## src/rtl/disp_pkg.sv

```systemverilog
// Shared constants and types for the 4-digit multiplexed 7-segment display.
//   NDIGITS  : number of scanned digits
//   DIG_W    : bits per BCD digit
//   SEG_W    : segment bus width ([6]=a ... [0]=g)
//   AN_OFF   : anode pattern with every digit dark (active-low anodes)
//   BCD_MAX  : largest displayable BCD value; anything above is shown dark
package disp_pkg;

  localparam int unsigned NDIGITS = 4;
  localparam int unsigned DIG_W   = 4;
  localparam int unsigned BCD_W   = NDIGITS * DIG_W;
  localparam int unsigned SEG_W   = 7;
  localparam int unsigned IDX_W   = $clog2(NDIGITS);

  localparam logic [NDIGITS-1:0] AN_OFF  = '1;
  localparam logic [DIG_W-1:0]   BCD_MAX = DIG_W'(9);

  typedef logic [DIG_W-1:0] digit_t;
  typedef logic [SEG_W-1:0] seg_t;

  // One displayable value: four BCD digits plus its leading-zero option.
  typedef struct packed {
    logic             blank_lz;
    logic [BCD_W-1:0] bcd;
  } disp_val_t;

  // Digits darkened by leading-zero blanking; digit 0 is never blanked.
  function automatic logic [NDIGITS-1:0] lz_mask(input logic [BCD_W-1:0] bcd,
                                                 input logic             en);
    logic [NDIGITS-1:0] m;
    logic               run;
    m   = '0;
    run = en;
    for (int i = NDIGITS - 1; i > 0; i--) begin
      run  = run && (bcd[i*DIG_W +: DIG_W] == '0);
      m[i] = run;
    end
    return m;
  endfunction

endpackage

```

## src/rtl/seg_decoder.sv

```systemverilog
// BCD to 7-segment decoder, active-high segments, [6]=a ... [0]=g.
//   digit : BCD value 0..15
//   seg_c : segment pattern (combinational); values above 9 decode to all off
module seg_decoder
  import disp_pkg::*;
(
  input  digit_t digit,
  output seg_t   seg_c
);

  always_comb begin
    seg_c = '0;
    case (digit)
      4'd0:    seg_c = 7'b1111110;
      4'd1:    seg_c = 7'b0110000;
      4'd2:    seg_c = 7'b1101101;
      4'd3:    seg_c = 7'b1111001;
      4'd4:    seg_c = 7'b0110011;
      4'd5:    seg_c = 7'b1011011;
      4'd6:    seg_c = 7'b1011111;
      4'd7:    seg_c = 7'b1110000;
      4'd8:    seg_c = 7'b1111111;
      4'd9:    seg_c = 7'b1111011;
      default: seg_c = '0;
    endcase
  end

endmodule

```

## src/rtl/display_scan.sv

```systemverilog
// Time-multiplexed scanner for a 4-digit common-anode 7-segment display.
// A new value is taken through a valid/ready handshake into a pending slot
// and only promoted to the displayed value at a frame boundary.
//   clk, rst_n  : clock, asynchronous active-low reset
//   bcd_i       : four BCD digits, [3:0] is the rightmost digit
//   blank_lz_i  : leading-zero blanking, captured together with bcd_i
//   valid_i     : a new value is offered
//   ready_o     : pending slot is free
//   an_o        : active-low digit anodes
//   seg_o       : segment pattern of the scanned digit
//   frame_o     : high during the cycle the scan wraps from digit 3 to 0
module display_scan
  import disp_pkg::*;
#(
  parameter int unsigned REFRESH_DIV = 50000,
  parameter int unsigned GUARD       = 2
) (
  input  logic               clk,
  input  logic               rst_n,
  input  logic [BCD_W-1:0]   bcd_i,
  input  logic               blank_lz_i,
  input  logic               valid_i,
  output logic               ready_o,
  output logic [NDIGITS-1:0] an_o,
  output logic [SEG_W-1:0]   seg_o,
  output logic               frame_o
);

  localparam int unsigned        CNT_W     = $clog2(REFRESH_DIV);
  localparam logic [CNT_W-1:0]   CNT_LAST  = CNT_W'(REFRESH_DIV - 1);
  localparam logic [CNT_W-1:0]   CNT_PRE   = CNT_W'(REFRESH_DIV - 2);
  localparam logic [CNT_W-1:0]   CNT_GUARD = CNT_W'(GUARD);
  localparam logic [IDX_W-1:0]   IDX_LAST  = IDX_W'(NDIGITS - 1);

  logic [CNT_W-1:0]   cnt_q, cnt_d;
  logic [IDX_W-1:0]   idx_q, idx_d;
  disp_val_t          pend_q, pend_d;
  disp_val_t          act_q, act_d;
  logic               ready_d;
  logic [NDIGITS-1:0] an_d;
  seg_t               seg_d;
  logic               frame_d;

  logic               tick;
  logic               wrap;
  digit_t             digs [NDIGITS];
  digit_t             cur_dig;
  logic [NDIGITS-1:0] dark;
  seg_t               seg_c;

  assign tick = (cnt_q == CNT_LAST);
  assign wrap = tick && (idx_q == IDX_LAST);

  // Split the displayed value into digits and flag the ones kept dark.
  always_comb begin
    dark = lz_mask(act_q.bcd, act_q.blank_lz);
    for (int i = 0; i < NDIGITS; i++) begin
      digs[i] = act_q.bcd[i*DIG_W +: DIG_W];
      if (digs[i] > BCD_MAX) dark[i] = 1'b1;
    end
  end

  assign cur_dig = digs[idx_q];

  seg_decoder u_dec (
    .digit (cur_dig),
    .seg_c (seg_c)
  );

  // Next-state: prescaler, digit index, handshake and registered outputs.
  always_comb begin
    cnt_d   = tick ? '0 : cnt_q + CNT_W'(1);
    idx_d   = idx_q;
    pend_d  = pend_q;
    act_d   = act_q;
    ready_d = ready_o;
    an_d    = AN_OFF;
    seg_d   = seg_c;
    // Registered one cycle early so the pulse lines up with the wrap tick.
    frame_d = (cnt_q == CNT_PRE) && (idx_q == IDX_LAST);

    if (tick) idx_d = (idx_q == IDX_LAST) ? '0 : idx_q + IDX_W'(1);

    // Promotion at the frame boundary wins over a same-cycle offer.
    if (wrap && !ready_o) begin
      act_d   = pend_q;
      ready_d = 1'b1;
    end else if (valid_i && ready_o) begin
      pend_d  = '{blank_lz: blank_lz_i, bcd: bcd_i};
      ready_d = 1'b0;
    end

    if ((cnt_q >= CNT_GUARD) && !dark[idx_q]) an_d = ~(NDIGITS'(1) << idx_q);
  end

  always_ff @(posedge clk or negedge rst_n) begin
    if (!rst_n) begin
      cnt_q   <= '0;
      idx_q   <= '0;
      pend_q  <= '0;
      act_q   <= '0;
      ready_o <= 1'b1;
      an_o    <= AN_OFF;
      seg_o   <= '0;
      frame_o <= 1'b0;
    end else begin
      cnt_q   <= cnt_d;
      idx_q   <= idx_d;
      pend_q  <= pend_d;
      act_q   <= act_d;
      ready_o <= ready_d;
      an_o    <= an_d;
      seg_o   <= seg_d;
      frame_o <= frame_d;
    end
  end

endmodule

```

## config.mk

```make
export PLATFORM = ihp-sg13g2
export DESIGN_NAME = display_scan
export DESIGN_NICKNAME = d
export VERILOG_FILES = /design/src/rtl/disp_pkg.sv /design/src/rtl/seg_decoder.sv /design/src/rtl/display_scan.sv
export SDC_FILE = /design/constraint.sdc
export NUM_CORES = 1
export LEC_CHECK = 0
export ABC_AREA = 1
export BUFFER_PORTS_ARGS = -buffer_cell sg13g2_buf_4
export CORE_AREA = 18 18 114 117
export DETAILED_ROUTE_END_ITERATION = 8
export DIE_AREA = 0 0 132 135
export HOLD_SLACK_MARGIN = 0.05
export PLACE_DENSITY = 0.87
export SLEW_MARGIN = 40
export SYNTH_ARGS = -nofsm -noshare
export SYNTH_HDL_FRONTEND = slang
export SYNTH_SLANG_ARGS = --single-unit
export TNS_END_PERCENT = 10
```

## constraint.sdc

```tcl
create_clock -name clk -period 1.7 [get_ports clk]
set_clock_uncertainty 0.1 [all_clocks]
set_input_delay 0 -clock clk [delete_from_list [all_inputs] [get_ports clk]]
set_output_delay 0 -clock clk [all_outputs]
set_load 0.03 [all_outputs]
```

==> results of run 1 <==
per-layer routing:
layer / part of all wire (%) / wire length [um]
Metal4: 2.7 / 237
Metal3: 39 / 3440
Metal2: 58 / 5040
Metal5: 0 / 0
logic make-up after synthesis:
family	Yosys count	share of synthesized area [%]
AND/OR/NAND/NOR	115	18.7
AO/OA/AOI/OAI	56	10.3
XOR/XNOR	9	2.57
buffers and inverters	53	5.91
flip-flops	65	62.5
synth_stat cells (4+ instances only):
cell type  number  area share [%]
nor2_1         38             5.4
a21oi_1        27             4.8
nor4_1          5             1.1
nor3_1         12             2.1
dfrbpq_1       65              63
o21ai_1        24             4.3
xnor2_1         6             1.7
nand3_1         6             1.1
nand2_1        36             5.1
nor2b_1         4            0.71
inv_1          46             4.9
buf_1           6            0.86
layout make-up:
class	instances	area, um^2	area share [%]
clock buffer	17	392	5.83
clock inverter	15	81.6	1.21
inverter	47	258	3.83
multi-input combinational	180	1610	24.0
sequential	65	3180	47.4
timing repair buffer	93	1200	17.8
critical path: stages (launching register included):
cell           delay [ps]
dfrbpq_1              170
inv_1                  90
nand2_2               130
buf_1                 140
nor2_1                 70
dlygate4sd3_1         390
a21oi_1                40
dlygate4sd3_1         390
cells in the final DEF (no fill, tap or decap), drive strengths merged:
master	n
a22oi	3
dlygate4sd3	32
a221oi	1
dfrbpq	65
nand4	3
xor2	3
nand3	6
or2	1
nor4	5
nor2	38
inv	62
nor3	15
xnor2	6
nand2	39
a21o	1
buf	78
a21oi	27
o21ai	24
nor2b	5
and2	3
sequential cells by signal (all words and copies together), names as in the netlist:
name / count
pend_q: 17
an_o: 4
seg_o: 7
frame_o: 1
cnt_q: 16
idx_q: 2
ready_o: 1
act_q: 17
power by group through the flow:
stage / Clock, mW / Combinational [mW] / Sequential [mW]
floorplan: 0 / 0.000251 / 1.99
detailed placement: 0 / 0.0493 / 1.99
global route: 1.26 / 0.0849 / 1.97
finish: 1.16 / 0.0787 / 1.97
CTS: 1.18 / 0.0766 / 1.97
global placement: 0 / 0.0474 / 1.99
worst max path at each step:
stage | start | endpoint | slack, ps | cells past startpoint
6_report | ready_o | pend_q[15] | 70 | 7
5_1_grt | ready_o | pend_q[15] | 10 | 7
4_1_cts | ready_o | pend_q[15] | 60 | 7
3_5_place_dp | cnt_q[1] | cnt_q[15] | 200 | 9
3_3_place_gp | cnt_q[1] | cnt_q[15] | 290 | 9
2_1_floorplan | cnt_q[1] | cnt_q[15] | 200 | 9
repair_timing:
action | in CTS | in global routing
hold buffers | 32 | 0
gates resized for setup | 0 | 1
setup buffers | 0 | 0
endpoints found under the setup margin | 0 | 1
endpoints found under the hold margin | 42 | 0
stage by stage:
step,cells,area [um^2],util [%],setup slack (ps)
2_1_floorplan,298,5090,-,200
3_3_place_gp,353,5720,63.4,289
3_5_place_dp,353,5720,63.4,205
4_1_cts,417,6720,74.5,59.4
5_1_grt,417,6720,74.5,12.0
6_report,417,6720,74.5,74.7
==> results.sh, run 1 <==
export IMPL_run_status="finished with violations"
export IMPL_violations="fanout limit"
export IMPL_drv_slew=0
export IMPL_gr_usage_metal2_pct=20.8
export IMPL_dr_pass1_iters=4
export IMPL_drv_fanout=1
export IMPL_worstPathRequired_ps=1810
export IMPL_vdd_drop_max_v=0.00470
export IMPL_hpwlAfterDp_mm=6.07
export IMPL_wirelength_mm=8.72
export IMPL_routedWlPerCell_um=20.9
export IMPL_grt_util_metal4_pct=0
export IMPL_worstPathArrival_ps=1730
export IMPL_drive_gt1_share_pct=13.9
export IMPL_p_clk_share_pct=36.2
export IMPL_placementRows=25
export IMPL_p_int_mw=2.75
export IMPL_drc=0
export IMPL_clock_sinks=65
export IMPL_area_growth_pct=32.0
export IMPL_rsz0062_at_grt="no"
export IMPL_place_gp_congestion=0.474
export IMPL_die_height_um=135
export IMPL_tap_cells=0
export IMPL_synth_avg_cell_area_um2=17.1
export IMPL_hold_end="pend_q[9]"
export IMPL_end_kind="register"
export IMPL_drt_iter0_drc=109
export IMPL_tightestPinTransition_ps=314
export IMPL_ys_warn_count=1
export IMPL_netlist_area_um2=5090
export IMPL_cts_tree="done"
export IMPL_syn_nets=318
export IMPL_critical_path_max_fanout=7
export IMPL_slew_headroom_pct=87.5
export IMPL_clockBufferDepth=2
export IMPL_rr_startpoint="ready_o"
export IMPL_ys_seq_area_share_pct=62.5
export IMPL_r2r_end="pend_q[15]"
export IMPL_clock_latency_ps=330
export IMPL_metal3_usage_pct=10.3
export IMPL_hold_ws_ps=130
export IMPL_vias_per_cell=5.54
export IMPL_netlist_instances=298
export IMPL_pwr_share_comb_pct=2.4
export IMPL_fin_crit_sh_pct=95.6
export IMPL_grt_max_degree=17
export IMPL_min_path_type="primary input to register"
export IMPL_clock_root_buffer="buf_4"
export IMPL_die_w_um=132
export IMPL_path_clk_slew_ps=30
export IMPL_htreeDepth=4
export IMPL_vias=2312
export IMPL_ant_nets=0
export IMPL_cellPowerDensity_nw_per_um2=478
export IMPL_hp_start="bcd_i[9]"
export IMPL_maxCapViolations=0
export IMPL_hold_path_depth=4
export IMPL_cp_start_kind="register"
export IMPL_initial_core_util_pct=56.4
export IMPL_num_antenna_cells=0
export IMPL_antenna_found_initial=0
export IMPL_ys_types=23
export IMPL_synth_seq_cells=65
export IMPL_grtUsageTotal_pct=7.40
export IMPL_hold_viol_final=0
export IMPL_grt_pass1_wl_mm=14.5
export IMPL_p_seq_share_pct=61.3
export IMPL_power_leakage_nw=198
export IMPL_coreArea_um2=9030
export IMPL_max_freq_ghz=0.615
export IMPL_tns_ps=0
export IMPL_ff2ff_setup_slack_ps=70
export IMPL_crit_type="register to register"
export IMPL_setup_viol=0
export IMPL_design_die_area_um2=17800
export IMPL_switching_power_mw=0.460
export IMPL_grt_pass1_vias=2359
export IMPL_p_sw_share_pct=14.3
export IMPL_port_buffers=32
export IMPL_total_power_mw=3.22
export IMPL_final_nets=424
export IMPL_worst_r2r_cell_count=7
export IMPL_pin_count=33
export IMPL_cts_buffers=17
export IMPL_final_min_clock_period_ps=1630
export IMPL_fillers=378
export IMPL_synth_ff_type="dfrbpq_1"
export IMPL_grt_busiest_layer="Metal2"
export IMPL_grt_ovfl_total=0
Note: power is estimated with default switching activity, not from simulation.
==> run 2: changes to the inputs <==
ABC_AREA = not set   (was 1)
CORE_AREA = 18 18 115 118   (was 18 18 114 117)
DIE_AREA = 0 0 133 136   (was 0 0 132 135)
PLACE_DENSITY = 0.86   (was 0.87)
==> results.sh, run 2 <==
export IMPL_synth_top_cell_by_area="dfrbpq_1"
export IMPL_final_nets=320
export IMPL_initial_core_util_pct=54.4
export IMPL_grt_pass1_wl_mm=11.8
export IMPL_synth_common_cells="dfrbpq_1, mux2_1, inv_1"
export IMPL_syn_nets=234
export IMPL_routedWlPerCell_um=22.8
export IMPL_cts_buffers=17
export IMPL_clock_sinks=65
export IMPL_violations="fanout limit"
export IMPL_setup_viol=0
export IMPL_dp_cells=259
export IMPL_rsz0062_at_grt="no"
export IMPL_netlist_area_um2=5160
export IMPL_drt_iter0_drc=114
export IMPL_drv_slew=0
export IMPL_maxCapViolations=0
export IMPL_max_freq_ghz=0.668
export IMPL_tns_ps=0
export IMPL_synth_seq_cells=65
export IMPL_die_w_um=133
export IMPL_design_die_area_um2=18100
export IMPL_worstPathRequired_ps=1810
export IMPL_run_status="finished with violations"
export IMPL_place_gp_congestion=0.474
export IMPL_port_buffers=32
export IMPL_vias_per_cell=5.69
export IMPL_area_growth_pct=25.6
export IMPL_grt_max_degree=17
export IMPL_htreeDepth=4
export IMPL_synth_ff_type="dfrbpq_1"
export IMPL_vias=1780
export IMPL_path_clk_slew_ps=30
export IMPL_min_path_type="primary input to register"
export IMPL_synth_top_area_share_pct=61.7
export IMPL_drc=0
export IMPL_cts_setup_buffers=0
export IMPL_final_common_cell="dfrbpq_1"
export IMPL_end_kind="register"
export IMPL_grt_ovfl_total=0
export IMPL_power_leakage_nw=243
export IMPL_clock_root_buffer="buf_4"
export IMPL_ys_warn_count=1
export IMPL_antenna_found_initial=0
export IMPL_coreArea_um2=9480
export IMPL_synth_avg_cell_area_um2=24.1
export IMPL_slew_headroom_pct=85.1
export IMPL_total_power_mw=3.30
export IMPL_yosys_top_cells_area="dfrbpq_1, mux2_1, mux2_2"
export IMPL_clock_latency_ps=330
export IMPL_dr_pass1_iters=4
export IMPL_drv_fanout=1
export IMPL_tightestPinTransition_ps=374
export IMPL_pre_cts_slack_ps=211
export IMPL_worstPathArrival_ps=1600
export IMPL_ys_types=31
export IMPL_rr_startpoint="cnt_q[4]"
export IMPL_cp_start_kind="register"
export IMPL_hold_viol_final=0
export IMPL_netlist_instances=214
export IMPL_worst_r2r_cell_count=5
export IMPL_ant_nets=0
export IMPL_pin_count=33
export IMPL_final_min_clock_period_ps=1500
export IMPL_clockBufferDepth=2
export IMPL_instances_no_fill=313
export IMPL_num_antenna_cells=0
export IMPL_wirelength_mm=7.12
export IMPL_ys_seq_area_share_pct=61.7
export IMPL_drive_gt1_share_pct=20.4
export IMPL_hpwlAfterDp_mm=5.17
export IMPL_cellPowerDensity_nw_per_um2=510
export IMPL_grt_pass1_vias=1907
export IMPL_reg_largest_list="act_q: 17 flops, pend_q: 17 flops, cnt_q: 16 flops"
export IMPL_vdd_drop_max_v=0.00356
export IMPL_placementRows=26
export IMPL_crit_type="register to register"
export IMPL_startpoint="cnt_q[4]"
export IMPL_grtUsageTotal_pct=6.06
export IMPL_fin_crit_sh_pct=88.0
export IMPL_r2r_end="act_q[0]"
export IMPL_fin_ws_ps=203
export IMPL_tap_cells=0
export IMPL_die_height_um=136
export IMPL_fillers=402
export IMPL_cts_tree="done"
export IMPL_mostFrequentLayoutCells="dfrbpq_1, buf_4, inv_1"
export IMPL_ff2ff_setup_slack_ps=200
export IMPL_endpoint="act_q[0]"
export IMPL_critical_path_max_fanout=6
export IMPL_synth_most_common_cell="dfrbpq_1"
-- run 2: logic make-up (layout without fill, tap and decap cells) --
group / count (synthesis) / count (layout) / synth area share [%]
AOI/OAI and AO/OA: 13 / 13 / 2.36
and+or+nand+nor: 63 / 63 / 12.5
xor gates and xnor gates: 16 / 16 / 4.50
muxes: 38 / 38 / 15.2
buffers and inverters: 19 / 118 / 3.69
DFF: 65 / 65 / 61.7
-- run 2: what timing repair did --
action,4_1_cts,5_1_grt
endpoints found under the hold margin,41,0
hold buffers,22,0
gates resized for setup,0,0
endpoints found under the setup margin,0,0
-- run 2: how the worst min path moves through the flow --
stage,startpoint,end,cells after the start,slack (ps)
floorplan,rst_n,act_q[0],0,-3
global placement,bcd_i[12],pend_q[12],2,90
detailed placement,bcd_i[9],pend_q[9],2,90
CTS,bcd_i[9],pend_q[9],3,130
global route,bcd_i[2],pend_q[2],3,120
finish,bcd_i[9],pend_q[9],3,140
-- run 2: critical path, stage by stage, from the launching register on --
cell and delay [ps]:
dfrbpq_1 220, nor4_2 180, nand4_1 190, nor4_2 260, buf_1 220, mux2_2 210
-- run 2: layout make-up --
cell class / count / area, um^2 / area share, %
Clock buffer: 17 / 392 / 6.05
Clock inverter: 15 / 81.6 / 1.26
Inverter: 13 / 70.8 / 1.09
Multi-Input combinational cell: 130 / 1780 / 27.5
Sequential cell: 65 / 3180 / 49.2
Timing Repair Buffer: 73 / 965 / 14.9
-- run 2: per-stage QoR --
| step | hold WS (ps) | instance area (um^2) | utilization (%) |
|---|---|---|---|
| 4_1_cts | 125 | 6480 | 68.3 |
| 5_1_grt | 120 | 6480 | 68.3 |
| 3_5_place_dp | 94.6 | 5640 | 59.5 |
| 6_report | 144 | 6480 | 68.3 |
| 2_1_floorplan | -2.99 | 5160 | - |
| 3_3_place_gp | 94.2 | 5640 | 59.5 |
-- run 2: layer usage --
layer,wire (um),global-route usage [%]
Metal5,0,0
Metal4,86,0
Metal3,2970,8.99
Metal2,4070,16.3
-- run 2: power by group --
group | internal (mW) | switching (mW)
Clock | 0.734 | 0.424
Sequential | 2.05 | 0.00677
Combinational | 0.0597 | 0.0296
==> run 3: changes to the inputs <==
CTS_BUF_LIST = sg13g2_buf_16   (was not set)
==> results.sh, run 3 (synthesis gave the netlist of run 2 again) <==
export IMPL_post_route_util_pct=72.0
export IMPL_power_leakage_nw=236
export IMPL_tns_ps=0
export IMPL_die_w_um=133
export IMPL_setup_viol=0
export IMPL_grt_ovfl_total=0
export IMPL_die_height_um=136
export IMPL_grt_max_degree=17
export IMPL_dr_pass1_iters=4
export IMPL_port_buffers=32
export IMPL_drc=0
export IMPL_cts_tree="done"
export IMPL_design_die_area_um2=18100
export IMPL_area_growth_pct=32.3
export IMPL_drv_slew=0
export IMPL_routedWlPerCell_um=23.0
export IMPL_grt_pass1_wl_mm=11.7
export IMPL_hold_ws_ps=198
export IMPL_tightestPinTransition_ps=358
export IMPL_vias_per_cell=5.79
export IMPL_critical_path_max_fanout=8
export IMPL_seqCellArea_um2=3180
export IMPL_maxCapViolations=0
export IMPL_grtUsageTotal_pct=6.05
export IMPL_cellPowerDensity_nw_per_um2=609
export IMPL_placementRows=26
export IMPL_place_gp_congestion=0.474
export IMPL_r2r_end="act_q[8]"
export IMPL_reg_largest_list="act_q: 17 flops, pend_q: 17 flops, cnt_q: 16 flops"
export IMPL_drv_fanout=1
export IMPL_max_freq_ghz=0.663
export IMPL_fin_crit_sh_pct=88.7
export IMPL_multi_input_area_um2=1780
export IMPL_final_common_cell="dfrbpq_1"
export IMPL_ant_nets=0
export IMPL_worst_r2r_cell_count=6
export IMPL_hold_viol_final=0
export IMPL_drt_iter0_drc=113
export IMPL_ff2ff_setup_slack_ps=190
export IMPL_hpwlAfterDp_mm=5.17
export IMPL_cts_buffers=17
export IMPL_violations="fanout limit"
export IMPL_cts_resized=0
export IMPL_clock_root_buffer="buf_16"
export IMPL_fillers=357
export IMPL_crit_type="register to register"
export IMPL_num_antenna_cells=0
export IMPL_vdd_drop_max_v=0.00443
export IMPL_pin_count=33
export IMPL_rr_startpoint="cnt_q[8]"
export IMPL_cp_start_kind="register"
export IMPL_coreArea_um2=9480
export IMPL_vias=1805
export IMPL_clock_sinks=65
export IMPL_clock_latency_ps=210
export IMPL_rsz0062_at_grt="no"
export IMPL_htreeDepth=4
export IMPL_antenna_found_initial=0
export IMPL_final_nets=319
export IMPL_total_power_mw=4.16
export IMPL_hp_start="cnt_q[11]"
export IMPL_final_min_clock_period_ps=1510
export IMPL_mostFrequentLayoutCells="dfrbpq_1, buf_4, inv_1"
export IMPL_min_path_type="register to register"
export IMPL_path_clk_slew_ps=20
export IMPL_worstPathArrival_ps=1500
export IMPL_endpoint="act_q[8]"
export IMPL_tap_cells=0
export IMPL_drive_gt1_share_pct=20.8
export IMPL_wirelength_mm=7.19
export IMPL_end_kind="register"
export IMPL_run_status="finished with violations"
export IMPL_worstPathRequired_ps=1690
export IMPL_startpoint="cnt_q[8]"
export IMPL_initial_core_util_pct=54.4
export IMPL_slew_headroom_pct=85.7
export IMPL_grt_pass1_vias=1888
export IMPL_clockBufferDepth=2
## run 3: how the worst min path moves through the flow
stage	endpoint	slack (ps)	cells after the start
final	cnt_q[11]	200	1
after global routing	cnt_q[1]	190	1
after CTS	cnt_q[1]	200	1
after detailed placement	pend_q[9]	90	2
after global placement	pend_q[12]	90	2
after floorplan	act_q[0]	-3	0
## run 3: stage by stage
stage | cell area (um^2) | setup WS, ps | cells
2_1_floorplan | 5160 | 370 | 214
3_3_place_gp | 5640 | 244 | 259
3_5_place_dp | 5640 | 211 | 259
4_1_cts | 6810 | 143 | 310
5_1_grt | 6820 | 43.2 | 312
6_report | 6820 | 192 | 312
## run 3: area by class of cell
class	instances	share of cell area, %
flip-flops and latches	65	46.7
repair buffers	72	13.7
inverters	13	1.04
clock inverters	15	1.20
clock buffers	17	11.3
multi-input cells	130	26.1
## run 3: timing repair
action / 4_1_cts / 5_1_grt
hold buffers: 19 / 0
hold endpoints to repair: 26 / 0
endpoints found under the setup margin: 0 / 5
setup buffers: 0 / 2
## run 3: worst max-delay path, cell delays in order, from the launching register on
cell	delay, ps
dfrbpq_1	240
and4_1	180
nand4_1	180
nor4_2	200
buf_2	150
buf_2	150
mux2_1	180
## run 3: per-layer routing
metal / GRT usage (%) / share of wire, % / wire length [um] / vias up
Metal1: - / - / - / 1008
Metal2: 16.3 / 57 / 4120 / 783
Metal3: 8.95 / 41 / 2970 / 14
Metal4: 0 / 1.3 / 91 / 0
Metal5: 0 / 0 / 0 / -
## run 3: report_power, final
| part | switching (mW) | internal (mW) |
|---|---|---|
| clock | 0.545 | 1.47 |
| sequential | 0.00663 | 2.05 |
| combinational | 0.0288 | 0.0560 |
| total | 0.580 | 3.58 |
